==> src/rtl/updn_cntr_param_pkg.sv <==
// Shared types and mode encodings for the parameterised up/down counter.
package updn_pkg;

    // Raw 2-bit encodings as they appear on the mode input.
    localparam logic [1:0] MODE_ENC_WRAP    = 2'b00;
    localparam logic [1:0] MODE_ENC_SAT     = 2'b01;
    localparam logic [1:0] MODE_ENC_ONESHOT = 2'b10;
    localparam logic [1:0] MODE_ENC_RSVD    = 2'b11;

    typedef enum logic [1:0] {
        MODE_WRAP    = 2'b00,
        MODE_SAT     = 2'b01,
        MODE_ONESHOT = 2'b10
    } cntr_mode_t;

    typedef enum logic {
        ST_RUN  = 1'b0,
        ST_DONE = 1'b1
    } cntr_state_t;

    // The reserved encoding falls back to wrap behaviour.
    function automatic cntr_mode_t decode_mode(input logic [1:0] enc);
        cntr_mode_t m;
        case (enc)
            MODE_ENC_SAT:     m = MODE_SAT;
            MODE_ENC_ONESHOT: m = MODE_ONESHOT;
            default:          m = MODE_WRAP;
        endcase
        return m;
    endfunction

endpackage

==> src/rtl/updn_cntr_param_if.sv <==
// Control/status bundle of the up/down counter; master drives, slave counts.
interface updn_cntr_param_if #(
    parameter int WIDTH  = 8,
    parameter int STEP_W = 4
);
    logic              ena;
    logic              up_dn;
    logic [STEP_W-1:0] step;
    logic [1:0]        mode;
    logic [WIDTH-1:0]  max_val;
    logic              load;
    logic [WIDTH-1:0]  load_val;
    logic              clr_ovf;
    logic [WIDTH-1:0]  cnt_out;
    logic              term_cnt;
    logic              evt;
    logic              ovf;
    logic              done;

    modport master (
        output ena, up_dn, step, mode, max_val, load, load_val, clr_ovf,
        input  cnt_out, term_cnt, evt, ovf, done
    );

    modport slave (
        input  ena, up_dn, step, mode, max_val, load, load_val, clr_ovf,
        output cnt_out, term_cnt, evt, ovf, done
    );
endinterface

==> src/rtl/updn_cntr_param_next_val.sv <==
// Combinational next-count arithmetic with boundary detection for one count step.
// Arithmetic runs in WIDTH+1 bits so overshoot past the top of the range is visible.
// STEP_W is expected to be no larger than WIDTH.
module updn_next_val
    import updn_pkg::*;
#(
    parameter int WIDTH  = 8,
    parameter int STEP_W = 4
) (
    input  logic [WIDTH-1:0]  i_cnt,
    input  logic [STEP_W-1:0] i_step,
    input  logic [WIDTH-1:0]  i_max_val,
    input  logic              i_up_dn,
    input  cntr_mode_t        i_mode,
    output logic [WIDTH-1:0]  o_next,
    output logic              o_evt
);

    logic [WIDTH:0]   w_cnt_x;
    logic [WIDTH:0]   w_step_x;
    logic [WIDTH:0]   w_max_x;
    logic [WIDTH:0]   w_max_p1;
    logic [WIDTH:0]   w_sum;
    logic             w_step_gt_max;
    logic [WIDTH-1:0] w_wrap_up;
    logic [WIDTH-1:0] w_diff;
    logic [WIDTH-1:0] w_wrap_dn;

    assign w_cnt_x       = {1'b0, i_cnt};
    assign w_step_x      = {{(WIDTH + 1 - STEP_W){1'b0}}, i_step};
    assign w_max_x       = {1'b0, i_max_val};
    assign w_max_p1      = w_max_x + 1'b1;
    assign w_sum         = w_cnt_x + w_step_x;
    assign w_step_gt_max = (w_step_x > w_max_x);
    // Residues after folding the overshoot back into 0..max_val.
    assign w_wrap_up     = WIDTH'(w_sum - w_max_p1);
    assign w_diff        = WIDTH'(w_cnt_x - w_step_x);
    assign w_wrap_dn     = WIDTH'(w_cnt_x - w_step_x + w_max_p1);

    // Select the in-range result or the mode-specific boundary result.
    always_comb begin
        o_next = i_cnt;
        o_evt  = 1'b0;
        if (i_step == '0) begin
            o_next = i_cnt;
        end else if (i_up_dn) begin
            if (w_sum <= w_max_x) begin
                o_next = w_sum[WIDTH-1:0];
            end else begin
                o_evt = 1'b1;
                case (i_mode)
                    MODE_SAT, MODE_ONESHOT: o_next = i_max_val;
                    default:                o_next = w_step_gt_max ? i_max_val : w_wrap_up;
                endcase
            end
        end else begin
            if (w_step_x <= w_cnt_x) begin
                o_next = w_diff;
            end else begin
                o_evt = 1'b1;
                case (i_mode)
                    MODE_SAT, MODE_ONESHOT: o_next = '0;
                    default:                o_next = w_step_gt_max ? '0 : w_wrap_dn;
                endcase
            end
        end
    end

endmodule

==> src/rtl/updn_cntr_param.sv <==
// Parameterised up/down event/timeout counter: wrap, saturate and one-shot modes,
// synchronous load, registered terminal-count, event pulse and sticky overflow.
module updn_cntr_param
    import updn_pkg::*;
#(
    parameter int WIDTH  = 8,
    parameter int STEP_W = 4
) (
    input  logic              clk,
    input  logic              reset_n,
    updn_cntr_param_if.slave  if_cnt
);

    logic [WIDTH-1:0] r_cnt;
    logic             r_term;
    logic             r_evt;
    logic             r_ovf;
    cntr_state_t      r_state;

    cntr_mode_t       w_mode;
    logic [WIDTH-1:0] w_arith_next;
    logic             w_arith_evt;
    logic [WIDTH-1:0] w_cnt_nxt;
    logic             w_evt_nxt;
    logic             w_ovf_nxt;
    logic             w_term_nxt;
    cntr_state_t      w_state_nxt;

    assign w_mode = decode_mode(if_cnt.mode);

    updn_next_val #(
        .WIDTH  (WIDTH),
        .STEP_W (STEP_W)
    ) u_next_val (
        .i_cnt     (r_cnt),
        .i_step    (if_cnt.step),
        .i_max_val (if_cnt.max_val),
        .i_up_dn   (if_cnt.up_dn),
        .i_mode    (w_mode),
        .o_next    (w_arith_next),
        .o_evt     (w_arith_evt)
    );

    // Next-state and next-output decode: load beats count beats hold; DONE freezes the count.
    always_comb begin
        w_cnt_nxt   = r_cnt;
        w_evt_nxt   = 1'b0;
        w_state_nxt = r_state;
        if (if_cnt.load) begin
            w_cnt_nxt   = if_cnt.load_val;
            w_state_nxt = ST_RUN;
        end else if (r_state == ST_DONE) begin
            if (w_mode != MODE_ONESHOT) begin
                w_state_nxt = ST_RUN;
            end
        end else if (if_cnt.ena) begin
            w_cnt_nxt = w_arith_next;
            w_evt_nxt = w_arith_evt;
            if (w_arith_evt && (w_mode == MODE_ONESHOT)) begin
                w_state_nxt = ST_DONE;
            end
        end
        // A new event outranks a clear arriving on the same edge.
        w_ovf_nxt  = w_evt_nxt ? 1'b1 : (if_cnt.clr_ovf ? 1'b0 : r_ovf);
        w_term_nxt = if_cnt.up_dn ? (w_cnt_nxt == if_cnt.max_val) : (w_cnt_nxt == '0);
    end

    // FSM state register.
    always_ff @(posedge clk or posedge reset_n) begin
        if (reset_n) begin
            r_state <= ST_RUN;
        end else begin
            r_state <= w_state_nxt;
        end
    end

    // Count and status registers.
    always_ff @(posedge clk or posedge reset_n) begin
        if (reset_n) begin
            r_cnt  <= '0;
            r_term <= 1'b0;
            r_evt  <= 1'b0;
            r_ovf  <= 1'b0;
        end else begin
            r_cnt  <= w_cnt_nxt;
            r_term <= w_term_nxt;
            r_evt  <= w_evt_nxt;
            r_ovf  <= w_ovf_nxt;
        end
    end

    assign if_cnt.cnt_out  = r_cnt;
    assign if_cnt.term_cnt = r_term;
    assign if_cnt.evt      = r_evt;
    assign if_cnt.ovf      = r_ovf;
    assign if_cnt.done     = (r_state == ST_DONE);

endmodule

==> src/flat_wrapper.sv <==
// flat-port wrapper written by rule: the top's interface ports become plain ports
module updn_cntr_param_flat import updn_pkg::*;
#(
    parameter int WIDTH  = 8,
    parameter int STEP_W = 4
)
  (clk, reset_n, if_cnt_ena, if_cnt_up_dn, if_cnt_step, if_cnt_mode, if_cnt_max_val, if_cnt_load, if_cnt_load_val, if_cnt_clr_ovf, if_cnt_cnt_out, if_cnt_term_cnt, if_cnt_evt, if_cnt_ovf, if_cnt_done);
  updn_cntr_param_if #(.WIDTH(WIDTH), .STEP_W(STEP_W)) if_cnt_i ();
  input  logic clk;
  input  logic reset_n;
  input wire logic [$bits(if_cnt_i.ena)-1:0] if_cnt_ena;
  input wire logic [$bits(if_cnt_i.up_dn)-1:0] if_cnt_up_dn;
  input wire logic [$bits(if_cnt_i.step)-1:0] if_cnt_step;
  input wire logic [$bits(if_cnt_i.mode)-1:0] if_cnt_mode;
  input wire logic [$bits(if_cnt_i.max_val)-1:0] if_cnt_max_val;
  input wire logic [$bits(if_cnt_i.load)-1:0] if_cnt_load;
  input wire logic [$bits(if_cnt_i.load_val)-1:0] if_cnt_load_val;
  input wire logic [$bits(if_cnt_i.clr_ovf)-1:0] if_cnt_clr_ovf;
  output wire logic [$bits(if_cnt_i.cnt_out)-1:0] if_cnt_cnt_out;
  output wire logic [$bits(if_cnt_i.term_cnt)-1:0] if_cnt_term_cnt;
  output wire logic [$bits(if_cnt_i.evt)-1:0] if_cnt_evt;
  output wire logic [$bits(if_cnt_i.ovf)-1:0] if_cnt_ovf;
  output wire logic [$bits(if_cnt_i.done)-1:0] if_cnt_done;
  assign if_cnt_i.ena = if_cnt_ena;
  assign if_cnt_i.up_dn = if_cnt_up_dn;
  assign if_cnt_i.step = if_cnt_step;
  assign if_cnt_i.mode = if_cnt_mode;
  assign if_cnt_i.max_val = if_cnt_max_val;
  assign if_cnt_i.load = if_cnt_load;
  assign if_cnt_i.load_val = if_cnt_load_val;
  assign if_cnt_i.clr_ovf = if_cnt_clr_ovf;
  assign if_cnt_cnt_out = if_cnt_i.cnt_out;
  assign if_cnt_term_cnt = if_cnt_i.term_cnt;
  assign if_cnt_evt = if_cnt_i.evt;
  assign if_cnt_ovf = if_cnt_i.ovf;
  assign if_cnt_done = if_cnt_i.done;
  updn_cntr_param #(.WIDTH(WIDTH), .STEP_W(STEP_W)) u_core (.clk(clk), .reset_n(reset_n), .if_cnt(if_cnt_i));
endmodule
==> config.mk <==
export PLATFORM = ihp-sg13g2
export DESIGN_NAME = updn_cntr_param_flat
export DESIGN_NICKNAME = d
export VERILOG_FILES = /design/src/rtl/updn_cntr_param_pkg.sv /design/src/rtl/updn_cntr_param_if.sv /design/src/rtl/updn_cntr_param_next_val.sv /design/src/rtl/updn_cntr_param.sv /design/src/flat_wrapper.sv
export SDC_FILE = /design/constraint.sdc
export NUM_CORES = 1
export LEC_CHECK = 0
export BUFFER_PORTS_ARGS = -buffer_cell sg13g2_buf_4
export CAP_MARGIN = 15
export CORE_MARGIN = 25
export CORE_UTILIZATION = 25
export DETAILED_ROUTE_END_ITERATION = 6
export PLACE_DENSITY = 0.45
export SLEW_MARGIN = 5
export SYNTH_ARGS = -nofsm -noshare
export SYNTH_HDL_FRONTEND = slang
export SYNTH_SLANG_ARGS = --single-unit
==> constraint.sdc <==
create_clock -name clk -period 2.9 [get_ports clk]
set_clock_uncertainty 0.1 [all_clocks]
set_input_delay 0.29 -clock clk [delete_from_list [all_inputs] [get_ports clk]]
set_output_delay 0.29 -clock clk [all_outputs]
set_load 0.01 [all_outputs]
==> run_results.csv, run 1 <==
group,metric,value,unit
clocking,path_clk_slew,30,ps
routing,routedWlPerCell,28.9,um
synthesis,syn-num-nets,556,
synthesis,ys_warn_count,1,
power,max-vdd-ir-drop,1.90,mV
sta,setup_viol,0,
global_route,grt_pass1_wl,27300,um
layout,area_delta_synth_final,19.5,%
synthesis,synth_seq_cells,12,
floorplan,core_area,22000,um^2
global_route,grt_max_degree,9,
routing,drt-vias-per-instance,6.58,
sta,fin_ws,187,ps
setup_path,worstPathRequired,2810,ps
floorplan,placementRows,39,
routing,vias,4131,
sta,min_period_over_period,0.936,
floorplan,dieArea,39900,um^2
floorplan,io-pin-count,40,
setup_path,arrival,2620,ps
clocking,clock_path_buffers,2,
clocking,cts_buffers,3,
routing,ant_nets,0,
power,power-per-cell-area,213,nW/um^2
min_path,min_from,"u_core.if_cnt.ovf$_DFFE_PP0P_",
clocking,cts.sinks,12,
placed_design,io_buffers,39,
floorplan,die_w,200,um
sta,period_needed,2710,ps
layout,diodes,0,
sta,tightestPinTransition,320,ps
placed_design,hpwl,15800,um
routing,dr.pass1.iters,4,
placed_design,place_congestion,0.524,
layout,nFillCells,1576,
setup_path,end_kind,"flop",
placed_design,placed_area,6410,um^2
global_route,gr-total-overflow,0,
setup_path,critical_path_class,"reg -> reg",
routing,drc_errors,0,
setup_path,worst_setup_path_start_kind,"flop",
setup_path,startpoint,"u_core.if_cnt.cnt_out[0]$_DFF_PP0_",
clocking,htreeDepth,1,
synthesis,synthCells,528,
sta,max-slew-margin-rel,0.872,
setup_path,path_max_fanout,5,
floorplan,tap_cells,0,
power,total_power,1.43,mW
clocking,clkLatencyLatePin,130,ps
floorplan,chipHeight,200,um
sta,drv_slew,0,
floorplan,start_util,0.255,
run_status,status,"finished clean",
layout,drive_gt1_frac,0.129,
sta,max_freq,369,MHz
power,p_leak,973,nW
run,maxCapViolations,0,
routing,drt_iter0_drc,310,
layout,fin_nets,658,
sta,finalHoldViolations,0,
placed_design,place_ws,-95.3,ps
min_path,min_path_type,"reg -> reg",
routing,finalWirelength,18100,um
synthesis,ys_types,33,
synthesis,yosysSeqAreaShare,0.105,
clocking,cts_tree,"built",
global_route,antenna_found_initial,0,
global_route,grt_use_total,0.0597,
synthesis,syn_area_per_cell,10.6,um^2
clocking,cts-root-buf,"buf_8",
setup_path,regToRegStartpoint,"u_core.if_cnt.cnt_out[0]$_DFF_PP0_",
layout,fin_area,6710,um^2
sta,drv_fanout,0,
synthesis,post_synth_instance_area,5610,um^2
global_route,grt_pass1_vias,4030,
## registers in the layout (all words and copies together) (netlist names)
signal                  cells
u_core.if_cnt.cnt_out       8
u_core.if_cnt.term_cnt      1
u_core.if_cnt.ovf           1
u_core.if_cnt.done          1
u_core.if_cnt.evt           1
## final timing paths
path	cells after the start	to	slack, ps
max in group asynchronous	3	u_core.if_cnt.cnt_out[5]$_DFF_PP0_	2050
min in group asynchronous	2	u_core.if_cnt.cnt_out[1]$_DFF_PP0_	360
hold / removal	2	u_core.if_cnt.ovf$_DFFE_PP0P_	210
hold reg to reg	2	u_core.if_cnt.ovf$_DFFE_PP0P_	210
setup reg to reg	17	u_core.if_cnt.term_cnt$_DFF_PP0_	190
setup / recovery	17	u_core.if_cnt.term_cnt$_DFF_PP0_	190
## area by class of cell
| cell class | instances | area (um^2) | area share |
|---|---|---|---|
| sequential | 12 | 591 | 0.0882 |
| multi-input combinational | 450 | 4550 | 0.679 |
| inverter | 22 | 120 | 0.0179 |
| timing repair buffer | 141 | 1370 | 0.205 |
| clock buffer | 3 | 70.8 | 0.0106 |
## what timing repair did
| item | in CTS | in global routing |
|---|---|---|
| hold buffers | 0 | 0 |
| endpoints found under the setup margin | 1 | 1 |
| gates resized for setup | 1 | 21 |
| pin swaps | 1 | 19 |
| setup buffers | 1 | 12 |
## critical path, cell delays in order (launching register included)
cell and delay [ps]:
dfrbpq_2 230, a22oi_1 190, or2_2 160, xnor2_1 110
buf_1 130, a21oi_1 70, a221oi_1 190, o21ai_1 150
a221oi_1 320, buf_1 140, o21ai_1 70, and3_1 100
a221oi_1 120, buf_2 130, xor2_1 130, nand3_1 100
a21oi_1 80, or2_1 90
## cell usage in the layout (no fill, tap or decap), types with 16 or more instances in the layout
master    Yosys  final
buf_4         2     41
a221oi_1     22     22
nand2_1      48     47
o21ai_1      54     54
buf_1        29     79
nor2_1       63     63
nor3_1       19     19
nand2b_1     23     22
nand4_1      18     18
xnor2_1      25     25
inv_1        22     22
nand3_1      17     17
buf_2         9     20
a21oi_1      38     38
and2_1       17     16
## metal layers
metal	GRT usage	up-vias	wire [um]	share of wire
Metal1	-	2082	-	-
Metal2	0.137	1926	8380	0.46
Metal3	0.104	123	8960	0.49
Metal4	0	0	781	0.043
Metal5	0	-	0	0
## cell families (layout without fill, tap and decap cells)
family / Yosys count / in the layout / synth area share
buffers and inverters: 66 / 166 / 0.0992
flip-flops: 12 / 12 / 0.105
AO/OA/AOI/OAI: 139 / 139 / 0.258
XOR/XNOR: 33 / 33 / 0.0853
multiplexers: 5 / 5 / 0.0162
AND/OR/NAND/NOR: 273 / 273 / 0.436
## cells in the mapped netlist (all sizes together)
| library cell | count | share of area |
|---|---|---|
| a21oi | 39 | 0.064 |
| nor3 | 19 | 0.031 |
| a221oi | 22 | 0.057 |
| dfrbpq | 12 | 0.10 |
| nor4 | 15 | 0.029 |
| o21ai | 54 | 0.087 |
| and2 | 17 | 0.027 |
| nor2b | 15 | 0.024 |
| nor2 | 63 | 0.081 |
| a22oi | 13 | 0.025 |
| inv | 22 | 0.021 |
| nand2b | 23 | 0.037 |
| nand3b | 7 | 0.016 |
| xor2 | 8 | 0.021 |
| nand2 | 49 | 0.064 |
| or3 | 4 | 0.0091 |
| or2 | 10 | 0.016 |
| xnor2 | 25 | 0.065 |
| or4 | 3 | 0.0078 |
| buf | 44 | 0.078 |
| mux2 | 5 | 0.016 |
| nand3 | 17 | 0.027 |
| a21o | 11 | 0.025 |
| nand4 | 18 | 0.035 |
| and3 | 9 | 0.020 |
| and4 | 4 | 0.010 |
## power by group
part	switching, mW	total [mW]	internal [mW]
Clock	0.0393	0.116	0.0762
Combinational	0.606	1.03	0.428
Sequential	0.0216	0.276	0.255
## per-stage QoR
| step | instances | hold WS [ps] | util | setup TNS [ps] |
|---|---|---|---|---|
| floorplan | 528 | 199 | - | 0 |
| global placement | 612 | 192 | 0.291 | -99.1 |
| detailed placement | 612 | 199 | 0.291 | -95.3 |
| CTS | 616 | 208 | 0.295 | 0 |
| global route | 628 | 217 | 0.305 | -24.4 |
| finish | 628 | 205 | 0.305 | 0 |
(Power assumes the default switching activity.)
==> inputs of run 2 (changes only) <==
- PLACE_DENSITY: 0.45 -> 0.48
==> run_results.csv, run 2 (synthesized netlist as in run 1, its figures left out) <==
group,metric,value,unit
global_route,antenna_found_initial,0,
routing,dr_wl_metal3,9070,um
routing,drt-vias-per-instance,6.67,
setup_path,worst_setup_path_start_kind,"primary input",
setup_path,regToRegStartpoint,"u_core.if_cnt.cnt_out[1]$_DFF_PP0_",
setup_path,startpoint,"if_cnt_step[1]",
setup_path,path_max_fanout,8,
clocking,cts_hold_buf,0,
routing,finalWirelength,18000,um
global_route,grt_max_degree,9,
setup_path,end_kind,"flop",
sta,drv_fanout,0,
routing,dr.pass1.iters,5,
floorplan,chipHeight,200,um
layout,fin_nets,658,
floorplan,die_w,200,um
setup_path,arrival,2650,ps
layout,area_delta_synth_final,17.4,%
clocking,clkLatencyLatePin,120,ps
run_status,status,"finished clean",
setup_path,crit_end,"u_core.if_cnt.term_cnt$_DFF_PP0_",
global_route,grt_pass1_wl,27400,um
sta,tightestPinTransition,358,ps
min_path,min_from,"u_core.if_cnt.ovf$_DFFE_PP0P_",
routing,drc_errors,0,
floorplan,start_util,0.255,
layout,utilization,0.299,
floorplan,dieArea,39900,um^2
layout,final_cell_mix,"buf_1 (92), nor2_1 (63), o21ai_1 (54)",
power,total_power,1.40,mW
power,power-per-cell-area,213,nW/um^2
run,maxCapViolations,0,
clocking,cts.sinks,12,
routing,wl_metal4,700,um
setup_path,worstPathRequired,2810,ps
sta,finalHoldViolations,0,
setup_path,r2r_slack,160,ps
global_route,gr-total-overflow,0,
routing,wl_metal2,8200,um
floorplan,io-pin-count,40,
layout,drive_gt1_frac,0.0955,
sta,fin_tns_setup,0,ps
layout,finalNonFillerCells,628,
clocking,cts-root-buf,"buf_8",
clocking,clock_path_buffers,2,
layout,layout_commonest_cell,"buf_1",
setup_path,reg2reg_to,"u_core.if_cnt.term_cnt$_DFF_PP0_",
floorplan,core_area,22000,um^2
clocking,htreeDepth,1,
power,max-vdd-ir-drop,2.85,mV
sta,setup_viol,0,
global_route,grt_pass1_vias,4128,
power,p_leak,979,nW
setup_path,reg2reg_depth,18,
setup_path,critical_path_class,"in -> reg",
placed_design,placed_area,6370,um^2
layout,diodes,0,
routing,ant_nets,0,
clocking,path_clk_slew,30,ps
sta,period_needed,2740,ps
routing,drt_iter0_drc,320,
layout,nFillCells,1572,
routing,vias,4187,
clocking,cts_tree,"built",
sta,drv_slew,0,
routing,routedWlPerCell,28.6,um
placed_design,dpl.cell_count,609,
placed_design,hpwl,15600,um
sta,min_period_over_period,0.946,
floorplan,tap_cells,0,
layout,fin_area,6590,um^2
placed_design,place_congestion,0.521,
sta,max_freq,365,MHz
layout,largest_reg_flops,8,
global_route,grt_use_total,0.0592,
clocking,cts_buffers,3,
floorplan,placementRows,39,
placed_design,io_buffers,39,
sta,max-slew-margin-rel,0.857,
min_path,min_path_type,"reg -> reg",
## run 2: how the worst min path moves through the flow
| stage | to | depth (start not counted) |
|---|---|---|
| final | u_core.if_cnt.ovf$_DFFE_PP0P_ | 2 |
| after detailed placement | u_core.if_cnt.ovf$_DFFE_PP0P_ | 2 |
| after CTS | u_core.if_cnt.ovf$_DFFE_PP0P_ | 2 |
| after global placement | u_core.if_cnt.ovf$_DFFE_PP0P_ | 2 |
| after floorplan | u_core.if_cnt.ovf$_DFFE_PP0P_ | 2 |
| after global routing | u_core.if_cnt.done$_DFF_PP0_ | 2 |
## run 2: final cells by class
type                    instances  area [um^2]  share of cell area
clock buffers                   3         70.8              0.0107
inverters                      22          120              0.0182
repair buffers                141         1320               0.201
flip-flops and latches         12          591              0.0898
multi-input cells             450         4480               0.680
## run 2: through the flow
| step | setup slack (ps) | hold slack, ps |
|---|---|---|
| 5_1_grt | -17.4 | 226 |
| 4_1_cts | 63.9 | 202 |
| 3_3_place_gp | -43.8 | 187 |
| 6_report | 157 | 202 |
| 2_1_floorplan | 266 | 199 |
| 3_5_place_dp | -11.7 | 192 |
## run 2: power by group
part,switching (mW),internal (mW)
logic,0.600,0.411
clock network,0.0365,0.0761
registers,0.0243,0.255
## run 2: worst max-delay path, cell delays in order
cell and delay (ps):
buf_4 90, a22oi_1 80, buf_1 120, o21ai_1 150
buf_1 110, nand3_1 100, xor2_1 140, buf_1 110
buf_1 100, a21oi_1 80, a221oi_1 240, a22oi_1 170
nand2b_1 140, nand4_1 80, nand4_1 130, a221oi_1 200
nand4_1 150, a21oi_1 90, or2_1 90
## run 2: what timing repair did
item                                   CTS  global route
setup buffers                            0            16
setup endpoints to repair                0             1
resized for setup                        0             8
endpoints found under the hold margin    0             0
## run 2: routing by layer
metal | vias up | track usage | part of all wire
Metal1 | 2074 | - | -
Metal2 | 1975 | 0.134 | 0.46
Metal3 | 138 | 0.105 | 0.50
Metal4 | 0 | 0.000336 | 0.039
Metal5 | - | 0 | 0
==> inputs of run 3 (changes only) <==
- ABC_AREA: unset -> 1
- PLACE_DENSITY: 0.48 -> 0.49
==> run_results.csv, run 3 <==
group,metric,value,unit
placed_design,placed_area,4510,um^2
power,max-vdd-ir-drop,2.67,mV
power,p_leak,666,nW
routing,drt_iter0_drc,125,
sta,drv_fanout,0,
synthesis,syn-num-nets,413,
routing,drt-vias-per-instance,5.71,
synthesis,synthCells,385,
synthesis,synth_seq_cells,12,
layout,layout_commonest_cell,"nand2_1",
floorplan,io-pin-count,40,
setup_path,critical_path_class,"reg -> reg",
layout,fin_nets,461,
synthesis,synthTopCellsByArea,"nand2_1 (18%), dfrbpq_1 (15%), xnor2_1 (10%)",
clocking,clkLatencyLatePin,170,ps
global_route,grt_pass1_vias,2588,
placed_design,place_congestion,0.477,
routing,vias,2459,
routing,routedWlPerCell,24.2,um
clocking,htreeDepth,1,
setup_path,worstPathRequired,2860,ps
global_route,grt_pass1_wl,16800,um
clocking,clock_path_buffers,2,
synthesis,syn_area_per_cell,10.2,um^2
synthesis,ys.flop_type,"dfrbpq_1",
global_route,gr-total-overflow,0,
clocking,cts-root-buf,"buf_4",
global_route,antenna_found_initial,0,
sta,max_freq,392,MHz
global_route,grt_max_degree,9,
clocking,cts_buffers,3,
clocking,cts_hold_buf,0,
setup_path,arrival,2510,ps
synthesis,yosysMostFrequentCell,"nand2_1",
layout,multi_input_area,3010,um^2
layout,diodes,0,
routing,drc_errors,0,
sta,fin_tns_setup,0,ps
layout,largest_reg_flops,8,
synthesis,yosys-top-cells-count,"nand2_1 (97), inv_1 (51), nand2_2 (34)",
power,power-per-cell-area,188,nW/um^2
synthesis,yosys.area.top_type,"nand2_1",
layout,final_cell_mix,"nand2_1 (97), inv_1 (51), buf_4 (42)",
placed_design,hpwl,9240,um
sta,tightestPinTransition,329,ps
layout,nFillCells,1075,
setup_path,path_max_fanout,7,
floorplan,chipHeight,175,um
sta,drv_slew,0,
sta,setup_viol,0,
placed_design,io_buffers,39,
synthesis,post_synth_instance_area,3920,um^2
clocking,cts_tree,"built",
clocking,cts_setup_buffers,0,
floorplan,placementRows,32,
layout,regArea,588,um^2
synthesis,synth_top_area_frac,0.180,
floorplan,die_w,175,um
layout,fin_area,4550,um^2
layout,drive_gt1_frac,0.218,
setup_path,worst_setup_path_start_kind,"flop",
floorplan,dieArea,30700,um^2
floorplan,tap_cells,0,
synthesis,ys_types,27,
floorplan,start_util,0.260,
synthesis,yosysSeqAreaShare,0.150,
sta,period_needed,2550,ps
clocking,cts.sinks,12,
setup_path,end_kind,"flop",
routing,dr.pass1.iters,5,
routing,ant_nets,0,
run_status,status,"finished clean",
floorplan,core_area,15000,um^2
sta,min_period_over_period,0.880,
sta,max-slew-margin-rel,0.869,
sta,finalHoldViolations,0,
run,maxCapViolations,0,
synthesis,ys_warn_count,1,
sta,rsz0062_at_grt,"no",
clocking,path_clk_slew,40,ps
global_route,grt_use_total,0.0464,
routing,finalWirelength,10400,um
layout,area_delta_synth_final,16.3,%
clocking,cts_resized,0,
min_path,min_path_type,"in -> reg",
## run 3: cell types whose count changed in the layout (fill, tap and decap cells not counted), moves of 12 or more
cell,delta
a21oi_1,-15
buf_1,-83
nor2_1,-36
nand2_1,+50
and2_1,-16
o21ai_1,-34
nand2b_1,-16
inv_1,+29
a221oi_1,-18
nor4_1,-13
nor3_1,-14
nand2_2,+32
nand4_1,-12
## run 3: area by class of cell
class,instances,area share
Inverter,51,0.0610
Clock buffer,3,0.00956
Sequential cell,12,0.129
Multi-Input combinational cell,317,0.662
Timing Repair Buffer,48,0.139
## run 3: worst max-delay path: stages (launching register included)
cell	delay (ps)
dfrbpq_1	270
xor2_1	150
buf_1	120
nand2_1	70
nand2_2	60
nand2_2	50
nand2_2	80
nand3_1	200
nand2_2	120
nor2b_2	50
nor2b_2	50
nand2_2	50
nand2_2	30
nand2_2	40
nand2_2	70
nand2_2	140
nor2_2	130
nand2_1	70
nand3_1	40
nand2_1	60
nand2_2	60
xnor2_1	130
nor2_2	70
nand2_2	60
nor2_2	60
nand2_2	50
nand2_2	30
## run 3: cell families after synthesis
logic type | share of synthesized area
AO/OA/AOI/OAI | 0.141
XOR/XNOR | 0.126
buffers and inverters | 0.0806
flip-flops | 0.150
AND/OR/NAND/NOR | 0.502
## run 3: metrics by stage
stage / std cells / power [mW] / utilization / setup WS (ps) / hold slack [ps]
2_1_floorplan: 385 / 0.630 / - / 777 / 192
3_3_place_gp: 428 / 0.788 / 0.300 / 268 / 181
3_5_place_dp: 428 / 0.785 / 0.300 / 308 / 193
4_1_cts: 431 / 0.858 / 0.303 / 373 / 157
5_1_grt: 431 / 0.937 / 0.303 / 79.7 / 160
6_report: 431 / 0.856 / 0.303 / 348 / 160
## run 3: layer usage
metal	vias up	global-route usage	routed length (um)
Metal1	1330	-	-
Metal2	1106	0.118	5790
Metal3	23	0.0723	4530
Metal4	0	0	105
Metal5	-	0	0
## run 3: path summary, 6_finish.rpt
| check | end | startpoint | slack [ps] | depth (start not counted) |
|---|---|---|---|---|
| max in group asynchronous | u_core.if_cnt.cnt_out[6]$_DFF_PP0_ | reset_n | 2090 | 3 |
| hold / removal | u_core.if_cnt.done$_DFF_PP0_ | if_cnt_mode[0] | 160 | 2 |
| min in group asynchronous | u_core.if_cnt.cnt_out[0]$_DFF_PP0_ | reset_n | 300 | 2 |
| setup / recovery | u_core.if_cnt.term_cnt$_DFF_PP0_ | u_core.if_cnt.cnt_out[2]$_DFF_PP0_ | 350 | 26 |
| setup reg to reg | u_core.if_cnt.term_cnt$_DFF_PP0_ | u_core.if_cnt.cnt_out[2]$_DFF_PP0_ | 350 | 26 |
| hold reg to reg | u_core.if_cnt.ovf$_DFFE_PP0P_ | u_core.if_cnt.ovf$_DFFE_PP0P_ | 200 | 2 |
## run 3: report_power, final
group	internal, mW	switching [mW]
Combinational	0.205	0.316
Clock	0.0381	0.0337
Sequential	0.243	0.0196
